`src/rtl/aes_key_expand.sv`:
```
// AES-128 key schedule: presents round keys 0..10 on rkey/addr, one per clock, after a start request.
// Optional abort input is compiled in when KEY_EXPAND_ABORT_EN is defined.
module aes_key_expand #(
   parameter logic [3:0] IDLE_ADDR = 4'hF
) (
   input  logic         clk,
   input  logic         rst,
   input  logic         start,
   input  logic [127:0] key,
`ifdef KEY_EXPAND_ABORT_EN
   input  logic         abort,
`endif
   output logic [127:0] rkey,
   output logic [3:0]   addr,
   output logic         busy,
   output logic         done
);

   typedef enum logic {IDLE = 1'b0, EXPAND = 1'b1} state_t;

   state_t       state_r;
   logic [3:0]   round_r;
   logic [127:0] next_rkey_s;
   logic         abort_s;

   function automatic logic [7:0] gf_mul(input logic [7:0] a, input logic [7:0] b);
      logic [7:0] acc;
      logic [7:0] sh;
      acc = 8'h00;
      sh  = a;
      for (int i = 0; i < 8; i++) begin
         acc = acc ^ (sh & {8{b[i]}});
         sh  = {sh[6:0], 1'b0} ^ (8'h1b & {8{sh[7]}});
      end
      return acc;
   endfunction

   // x^254 is the multiplicative inverse in GF(2^8) and maps 0 to 0
   function automatic logic [7:0] gf_inv(input logic [7:0] x);
      logic [7:0] sq;
      logic [7:0] p;
      sq = gf_mul(x, x);
      p  = sq;
      for (int k = 2; k < 8; k++) begin
         sq = gf_mul(sq, sq);
         p  = gf_mul(p, sq);
      end
      return p;
   endfunction

   function automatic logic [7:0] sbox(input logic [7:0] x);
      logic [7:0] b;
      b = gf_inv(x);
      return b ^ {b[6:0], b[7]} ^ {b[5:0], b[7:6]} ^ {b[4:0], b[7:5]} ^ {b[3:0], b[7:4]} ^ 8'h63;
   endfunction

   function automatic logic [31:0] sub_word(input logic [31:0] w);
      return {sbox(w[31:24]), sbox(w[23:16]), sbox(w[15:8]), sbox(w[7:0])};
   endfunction

   function automatic logic [7:0] rcon(input logic [3:0] n);
      logic [7:0] r;
      case (n)
         4'd1:    r = 8'h01;
         4'd2:    r = 8'h02;
         4'd3:    r = 8'h04;
         4'd4:    r = 8'h08;
         4'd5:    r = 8'h10;
         4'd6:    r = 8'h20;
         4'd7:    r = 8'h40;
         4'd8:    r = 8'h80;
         4'd9:    r = 8'h1b;
         4'd10:   r = 8'h36;
         default: r = 8'h00;
      endcase
      return r;
   endfunction

`ifdef KEY_EXPAND_ABORT_EN
   assign abort_s = abort;
`else
   assign abort_s = 1'b0;
`endif

   // Next round key derived from the currently presented one
   always_comb begin
      logic [31:0] w0_s, w1_s, w2_s, w3_s;
      w0_s = rkey[127:96] ^ sub_word({rkey[23:0], rkey[31:24]}) ^ {rcon(round_r + 4'd1), 24'h000000};
      w1_s = rkey[95:64] ^ w0_s;
      w2_s = rkey[63:32] ^ w1_s;
      w3_s = rkey[31:0]  ^ w2_s;
      next_rkey_s = {w0_s, w1_s, w2_s, w3_s};
   end

   // Sequencer: capture key on start, then step one round per clock up to round 10
   always_ff @(posedge clk or negedge rst) begin
      if (!rst) begin
         state_r <= IDLE;
         round_r <= 4'd0;
         rkey    <= 128'h0;
         addr    <= IDLE_ADDR;
         busy    <= 1'b0;
         done    <= 1'b0;
      end else begin
         case (state_r)
            IDLE: begin
               if (start) begin
                  state_r <= EXPAND;
                  round_r <= 4'd0;
                  rkey    <= key;
                  addr    <= 4'd0;
                  busy    <= 1'b1;
                  done    <= 1'b0;
               end else begin
                  addr    <= IDLE_ADDR;
                  busy    <= 1'b0;
                  done    <= 1'b0;
               end
            end
            EXPAND: begin
               if (abort_s || (round_r == 4'd10)) begin
                  state_r <= IDLE;
                  round_r <= 4'd0;
                  addr    <= IDLE_ADDR;
                  busy    <= 1'b0;
                  done    <= 1'b0;
               end else begin
                  round_r <= round_r + 4'd1;
                  addr    <= round_r + 4'd1;
                  rkey    <= next_rkey_s;
                  done    <= (round_r == 4'd9);
               end
            end
            default: begin
               state_r <= IDLE;
               round_r <= 4'd0;
               addr    <= IDLE_ADDR;
               busy    <= 1'b0;
               done    <= 1'b0;
            end
         endcase
      end
   end

endmodule

```
`config.mk`:
```
export PLATFORM = asap7
export DESIGN_NAME = aes_key_expand
export DESIGN_NICKNAME = d
export VERILOG_FILES = /design/src/rtl/aes_key_expand.sv
export SDC_FILE = /design/constraint.sdc
export NUM_CORES = 2
export LEC_CHECK = 0
export BUFFER_PORTS_ARGS = -buffer_cell BUFx4_ASAP7_75t_R
export CAP_MARGIN = 15
export CORE_MARGIN = 0.5
export CORE_UTILIZATION = 42
export CORNER = TC
export CTS_CLUSTER_DIAMETER = 25
export CTS_CLUSTER_SIZE = 10
export DETAILED_ROUTE_END_ITERATION = 8
export PLACE_DENSITY = 0.7
export SYNTH_ARGS = -nofsm -noshare
export SYNTH_HDL_FRONTEND = slang
export SYNTH_SLANG_ARGS = --single-unit
```
`constraint.sdc`:
```
# times in ps, capacitances in fF
create_clock -name clk -period 5140 [get_ports clk]
set_input_delay 257 -clock clk [delete_from_list [all_inputs] [get_ports clk]]
set_output_delay 257 -clock clk [all_outputs]
set_load 10 [all_outputs]
```
### Word-level counts from Yosys, hierarchy flattened

Memory sizes are Yosys's and may differ from the RTL's.
Index checks and enable logic that the tools add are counted.

* register bits: 139
* input bits: 131
* memories kept: 1
* memory bits (read-only): 128
* word-level logic and storage cells: 1172

Memory list
* (name not given): depth 16, width 8, read ports 1, clocked after memory_dff 0, wr ports 0, line 63 `case (n)`

* bitwise operators: 1142
* add/sub/neg operators: 1
* reductions and logical operators: 1
* muxes and demuxes: 16
* eq/ne operators: 5

Operator list (number)
* $and 8x8->8: 416
* $xor 8x8->8: 380
* $xor 8x5->8: 336
* $mux 128: 2
* $pmux 128 s2: 1
* $xor 32x32->32: 5
* $mux 4: 4
* $not 4->4: 4
* $pmux 4 s2: 2
* $eq 4x4->1 const B: 2
* $pmux 1 s2: 3
* $add 4x1->4 const B: 1
* $mux 1: 4
* $ne 2x2->1 const B: 2
* $ne 2x1->1 const B: 1
* $reduce_and 2->1: 1
* $not 1->1: 1

### Longest topological paths before layout

* depth in word-level cells: 83
* gate-level depth with buffers: 59

### Least setup slack after synthesis

Ideal clock, no wire load.

* path kind: register -> register
* from: register rkey[8]
* to: register rkey[22]
* arrival time: 1885.2 ps
* stages on the path, launching flop included: 53
* buffers on the path: 2
* library setup time: 22.8 ps
* setup slack: 3231.9 ps
* cells stage by stage: DFFASRHQNx1 > INVx1 > OA211x2 > OA21x2 > OA21x2 > OR3x2 > AO21x1 > AND2x4 > XOR2x2 > XNOR2x2 > OA21x2 > OR3x1 > AO21x1 > BUFx3 > OA211x2 > OR4x2 > NAND2x2 > AND2x2 > [... 17 more ...] > OA21x2 > XNOR2x2 > XOR2x2 > XNOR2x1 > XNOR2x2 > XOR2x2 > XOR2x1 > XNOR2x1 > AND2x2 > XNOR2x1 > XNOR2x2 > XOR2x2 > XNOR2x1 > XNOR2x2 > XNOR2x2 > OA21x2 > OA211x2 > AOI21x1

* longest elaborated chain between the ends: 83
* elaborated cells between the ends (all ways): 291
* classes of those cells: mux: 2; bitwise: 289

Ends and longest elaborated chain
* start: declaration: line 13 `output logic [127:0] rkey,`
* start signal: assignment: line 110 `rkey <= key;`
* start signal: assignment: line 130 `rkey <= next_rkey_s;`
* $xor 8x5->8: line 33 `sh = {sh[6:0], 1'b0} ^ (8'h1b & {8{sh[7]}});`
* $xor 8x5->8 or $and 8x8->8 (tied branches): line 33, 32
* $and 8x8->8 (tied with other cells): line 32 `acc = acc ^ (sh & {8{b[i]}});`
* $xor 8x8->8 (tied with other cells) (4 in a row): line 32
* $xor 8x8->8 or $and 8x8->8 (tied branches): line 32
* $xor 8x8->8 (*): line 32
* $xor 8x5->8: line 33
* $and 8x8->8 or $xor 8x5->8 (tied branches): line 32, 33
* [... 63 more ...]
* $xor 8x8->8 (*): line 54 `return b ^ {b[6:0], b[7]} ^ {b[5:0], b[7:6]} ^ {b[4:0], b[7:5]} ^ {b[3:0], b[7:4]} ^ 8'h63;`
* $not 4->4 (no line) (*)
* $xor 32x32->32 (*) (2 in a row): line 88 `w0_s = rkey[127:96] ^ sub_word({rkey[23:0], rkey[31:24]}) ^ {rcon(round_r + 4'd1), 24'h000000};`
* $xor 32x32->32 (*): line 89 `w1_s = rkey[95:64] ^ w0_s;`
* $xor 32x32->32 (*): line 90 `w2_s = rkey[63:32] ^ w1_s;`
* $xor 32x32->32 (*): line 91 `w3_s = rkey[31:0] ^ w2_s;`
* $mux 128 (*): line 121 `if (abort_s || (round_r == 4'd10)) begin`
* $pmux 128 s2 (*): line 105 `case (state_r)`

Mark *: on every way between the ends. The rest lies on a longest branch, timed or not. The select of a mux whose other input is x is not followed.
A chain may end at the register's enable or synchronous reset.

### Worst setup path after layout

* from: register rkey[5]
* to: register rkey[11]

* longest elaborated chain between the ends: 82
* elaborated cells between the ends (all ways): 290
* classes of those cells: mux: 2; bitwise: 288

Ends and longest elaborated chain (line)
* $xor 8x5->8: 33
* $xor 8x5->8 or $and 8x8->8 (tied branches): 33, 32
* $xor 8x5->8 (tied with other cells) (2 in a row): 33
* $and 8x8->8 (tied with other cells): 32
* $xor 8x8->8 (tied with other cells) (2 in a row): 32
* $xor 8x8->8 or $and 8x8->8 (tied branches): 32
* $xor 8x8->8 (*): 32
* $xor 8x5->8: 33
* [... 61 more ...]
* $xor 8x8->8 (3 in a row): 54
* $xor 8x8->8 (*): 54
* $xor 32x32->32 (*) (2 in a row): 88
* $xor 32x32->32 (*): 89
* $xor 32x32->32 (*): 90
* $xor 32x32->32 (*): 91
* $mux 128 (*): 121
* $pmux 128 s2 (*): 105

Marks and branches as above.

==> results_dict.tcl <==
set metrics [dict create \
    gp_congestion 0.614 \
    rr_worst_depth 50 \
    layout_setup_ws_ps 2834 \
    synth_area_per_cell_um2 0.123 \
    regToRegStartpoint "rkey[5]$_DFFE_PN0P_" \
    fin_crit_ps 2306 \
    syn_to_final_growth_pct 1.92 \
    hold_path_depth 1 \
    critical_path.startpoint_type "register" \
    slew_headroom_pct 12.8 \
    cts_setup_buffers 0 \
    grt_max_degree 99 \
    fin_nets 8212 \
    cap_violations 0 \
    clock_sinks 139 \
    ys_async_sr_fraction_pct 100 \
    post_cts_resized 0 \
    cts_tree "done" \
    gr-total-overflow 0 \
    critical_path_required_ps 5188 \
    root_buffer "BUFx16f" \
    final_hold_viol_count 0 \
    final_area_um2 1010 \
    grt_usage_pct 12.3 \
    first_pass_iters 4 \
    wl_m4_mm 2.92 \
    hpwl_mm 20.6 \
    pin_count 265 \
    synth_area_um2 990 \
    hold_path_end "rkey[32]$_DFFE_PN0P_" \
    place_ws_ps 2867 \
    initial_core_util_pct 42.2 \
    numCtsBuffers 17 \
    drc 0 \
    first_iter_violations 1625 \
    drive_gt1_share_pct 55.0 \
    dieArea_um2 2450 \
    max_freq_mhz 434 \
    cp_slowest_cell "DFFASRHQNx1" \
    worst_pin_slew_ps 279 \
    status "finished, final reports clean" \
    wl_m2_mm 9.47 \
    clkTransAtPathRegs_ps 15 \
    timing_worst_setup_path_type "register to register" \
    insertion_delay_ps 71 \
    routedWlPerCell_um 3.07 \
    timing.critical_path.mode_cell "XNOR2x2" \
    placement.cell_area_um2 999 \
    vias 74100 \
    numPlacedInstances 8510 \
    cts_buffer_depth 2 \
    grt_pass1_wl_mm 38.2 \
    synth_seq_cells 139 \
    core-area_um2 2340 \
    timing.rr.end "rkey[11]$_DFFE_PN0P_" \
    min_path_type "register to register" \
    fin_cells 8542 \
    io_buffers 264 \
    synth_seq_area_share_pct 5.33 \
    skew_ps 9.41 \
    cts_htree_levels 4 \
    ant_nets 0 \
    max_stage_delay_ps 154 \
    grt_pass1_vias 65100 \
    r2r_setup_slack_ps 2834 \
    antenna_cells 0 \
    rsz0062_at_grt "false" \
    ys.flop_type "DFFASRHQNx1" \
    cts_hold_buffers 0 \
    crit_fanout 27 \
    fin_crit_sh_pct 44.9 \
    layout_commonest_cell "XNOR2x2" \
    holdCritStartpoint "rkey[32]$_DFFE_PN0P_" \
    synth_cell_types 63 \
    cp-end-kind "register" \
    setup_viol_count_final 0 \
    wl_m3_mm 13.2 \
    yosys_warnings 1 \
    timing.final.max_slew_violations 0 \
    num_rows 179 \
    die_h_um 49.5 \
    mostFrequentLayoutCells "XNOR2x2 (1896), AND2x2 (842), AO21x1 (575)" \
    dieWidth_um 49.5 \
    postSynthCellCount 8028 \
    finalWirelength_mm 26.2 \
    fillers 11300 \
    fin_tns_setup_ps 0 \
    vias_per_cell 8.67 \
    worstPathArrival_ps 2354 \
]
==> flip-flops by register name (all words and copies together) (netlist names) <==
signal   count
state_r      1
done         1
busy         1
rkey       128
round_r      4
addr         4
==> how the worst max path moves through the flow <==
stage	depth (start not counted)	endpoint	slack, ps	start
floorplan	52	rkey[22]$_DFFE_PN0P_	3232	rkey[8]$_DFFE_PN0P_
global placement	50	rkey[11]$_DFFE_PN0P_	2885	rkey[5]$_DFFE_PN0P_
detailed placement	50	rkey[11]$_DFFE_PN0P_	2867	rkey[5]$_DFFE_PN0P_
CTS	50	rkey[44]$_DFFE_PN0P_	2858	rkey[5]$_DFFE_PN0P_
global route	50	rkey[11]$_DFFE_PN0P_	2784	rkey[5]$_DFFE_PN0P_
finish	50	rkey[11]$_DFFE_PN0P_	2834	rkey[5]$_DFFE_PN0P_
==> critical path, delay by kind of cell (launching register included) <==
| kind | cells | cell delay [ps] |
|---|---|---|
| buffers and inverters | 1 | 38 |
| and+or+nand+nor | 16 | 607 |
| DFF | 1 | 154 |
| AOI/OAI and AO/OA | 7 | 272 |
| xor gates and xnor gates | 26 | 1169 |
==> logic make-up after synthesis <==
group | after synthesis | synth area share [%]
other | 1 | 0.00442
buffers and inverters | 701 | 5.37
AOI/OAI and AO/OA | 1889 | 22.7
DFF | 139 | 5.33
xor gates and xnor gates | 2406 | 39.3
and+or+nand+nor | 2887 | 27.3
adders and majority gates | 5 | 0.0663
==> routing by layer <==
layer | up-vias | part of all wire, % | GRT usage (%)
M5 | 4 | 2.3 | 1.74
M3 | 4584 | 50 | 26.2
M6 | 4 | 0.0076 | 0.0127
M2 | 41900 | 36 | 28.3
M4 | 418 | 11 | 3.21
M1 | 27200 | - | -
M7 | - | 0.13 | 0.131
==> stage by stage <==
stage | hold WS [ps] | utilization (%)
finish | 63.7 | 43.0
global route | 67.1 | 43.0
CTS | 63.7 | 43.0
detailed placement | 63.4 | 42.6
global placement | 63.4 | 42.6
floorplan | 60.6 | -
==> synth_stat cells, types with 69 or more instances <==
| cell type | n | area [um^2] |
|---|---|---|
| DFFASRHQNx1 | 139 | 52.7 |
| OAI21x1 | 117 | 13.6 |
| NAND3x1 | 95 | 15.2 |
| OA21x2 | 404 | 41.2 |
| NOR2x1 | 222 | 19.4 |
| OR2x2 | 119 | 10.4 |
| AND2x2 | 842 | 73.7 |
| AO21x1 | 576 | 50.4 |
| XNOR2x1 | 184 | 32.2 |
| AND3x1 | 405 | 35.4 |
| INVx1 | 296 | 12.9 |
| NOR3x1 | 69 | 11.1 |
| AO211x2 | 121 | 28.2 |
| OR3x1 | 404 | 35.3 |
| XOR2x2 | 319 | 51.2 |
| OA211x2 | 258 | 30.1 |
| XNOR2x2 | 1896 | 304 |
| AND4x1 | 109 | 11.1 |
| AOI21x1 | 81 | 9.45 |
| BUFx2 | 220 | 16.0 |
| OR4x1 | 81 | 8.27 |
| NAND2x1 | 463 | 40.5 |
==> cell type report <==
cell class | instances | area [um^2] | area share, %
Clock buffer | 21 | 7.87 | 0.781
Clock inverter | 11 | 2.06 | 0.204
Inverter | 311 | 14.1 | 1.39
Multi-Input combinational cell | 7187 | 884 | 87.6
Sequential cell | 139 | 52.7 | 5.22
Tap cell | 448 | 13.1 | 1.30
Tie cell | 139 | 6.08 | 0.603
Timing Repair Buffer | 286 | 29.0 | 2.88
Power is not shown: default switching activity piles up to over one toggle a cycle in this logic, so the estimate is an artifact.
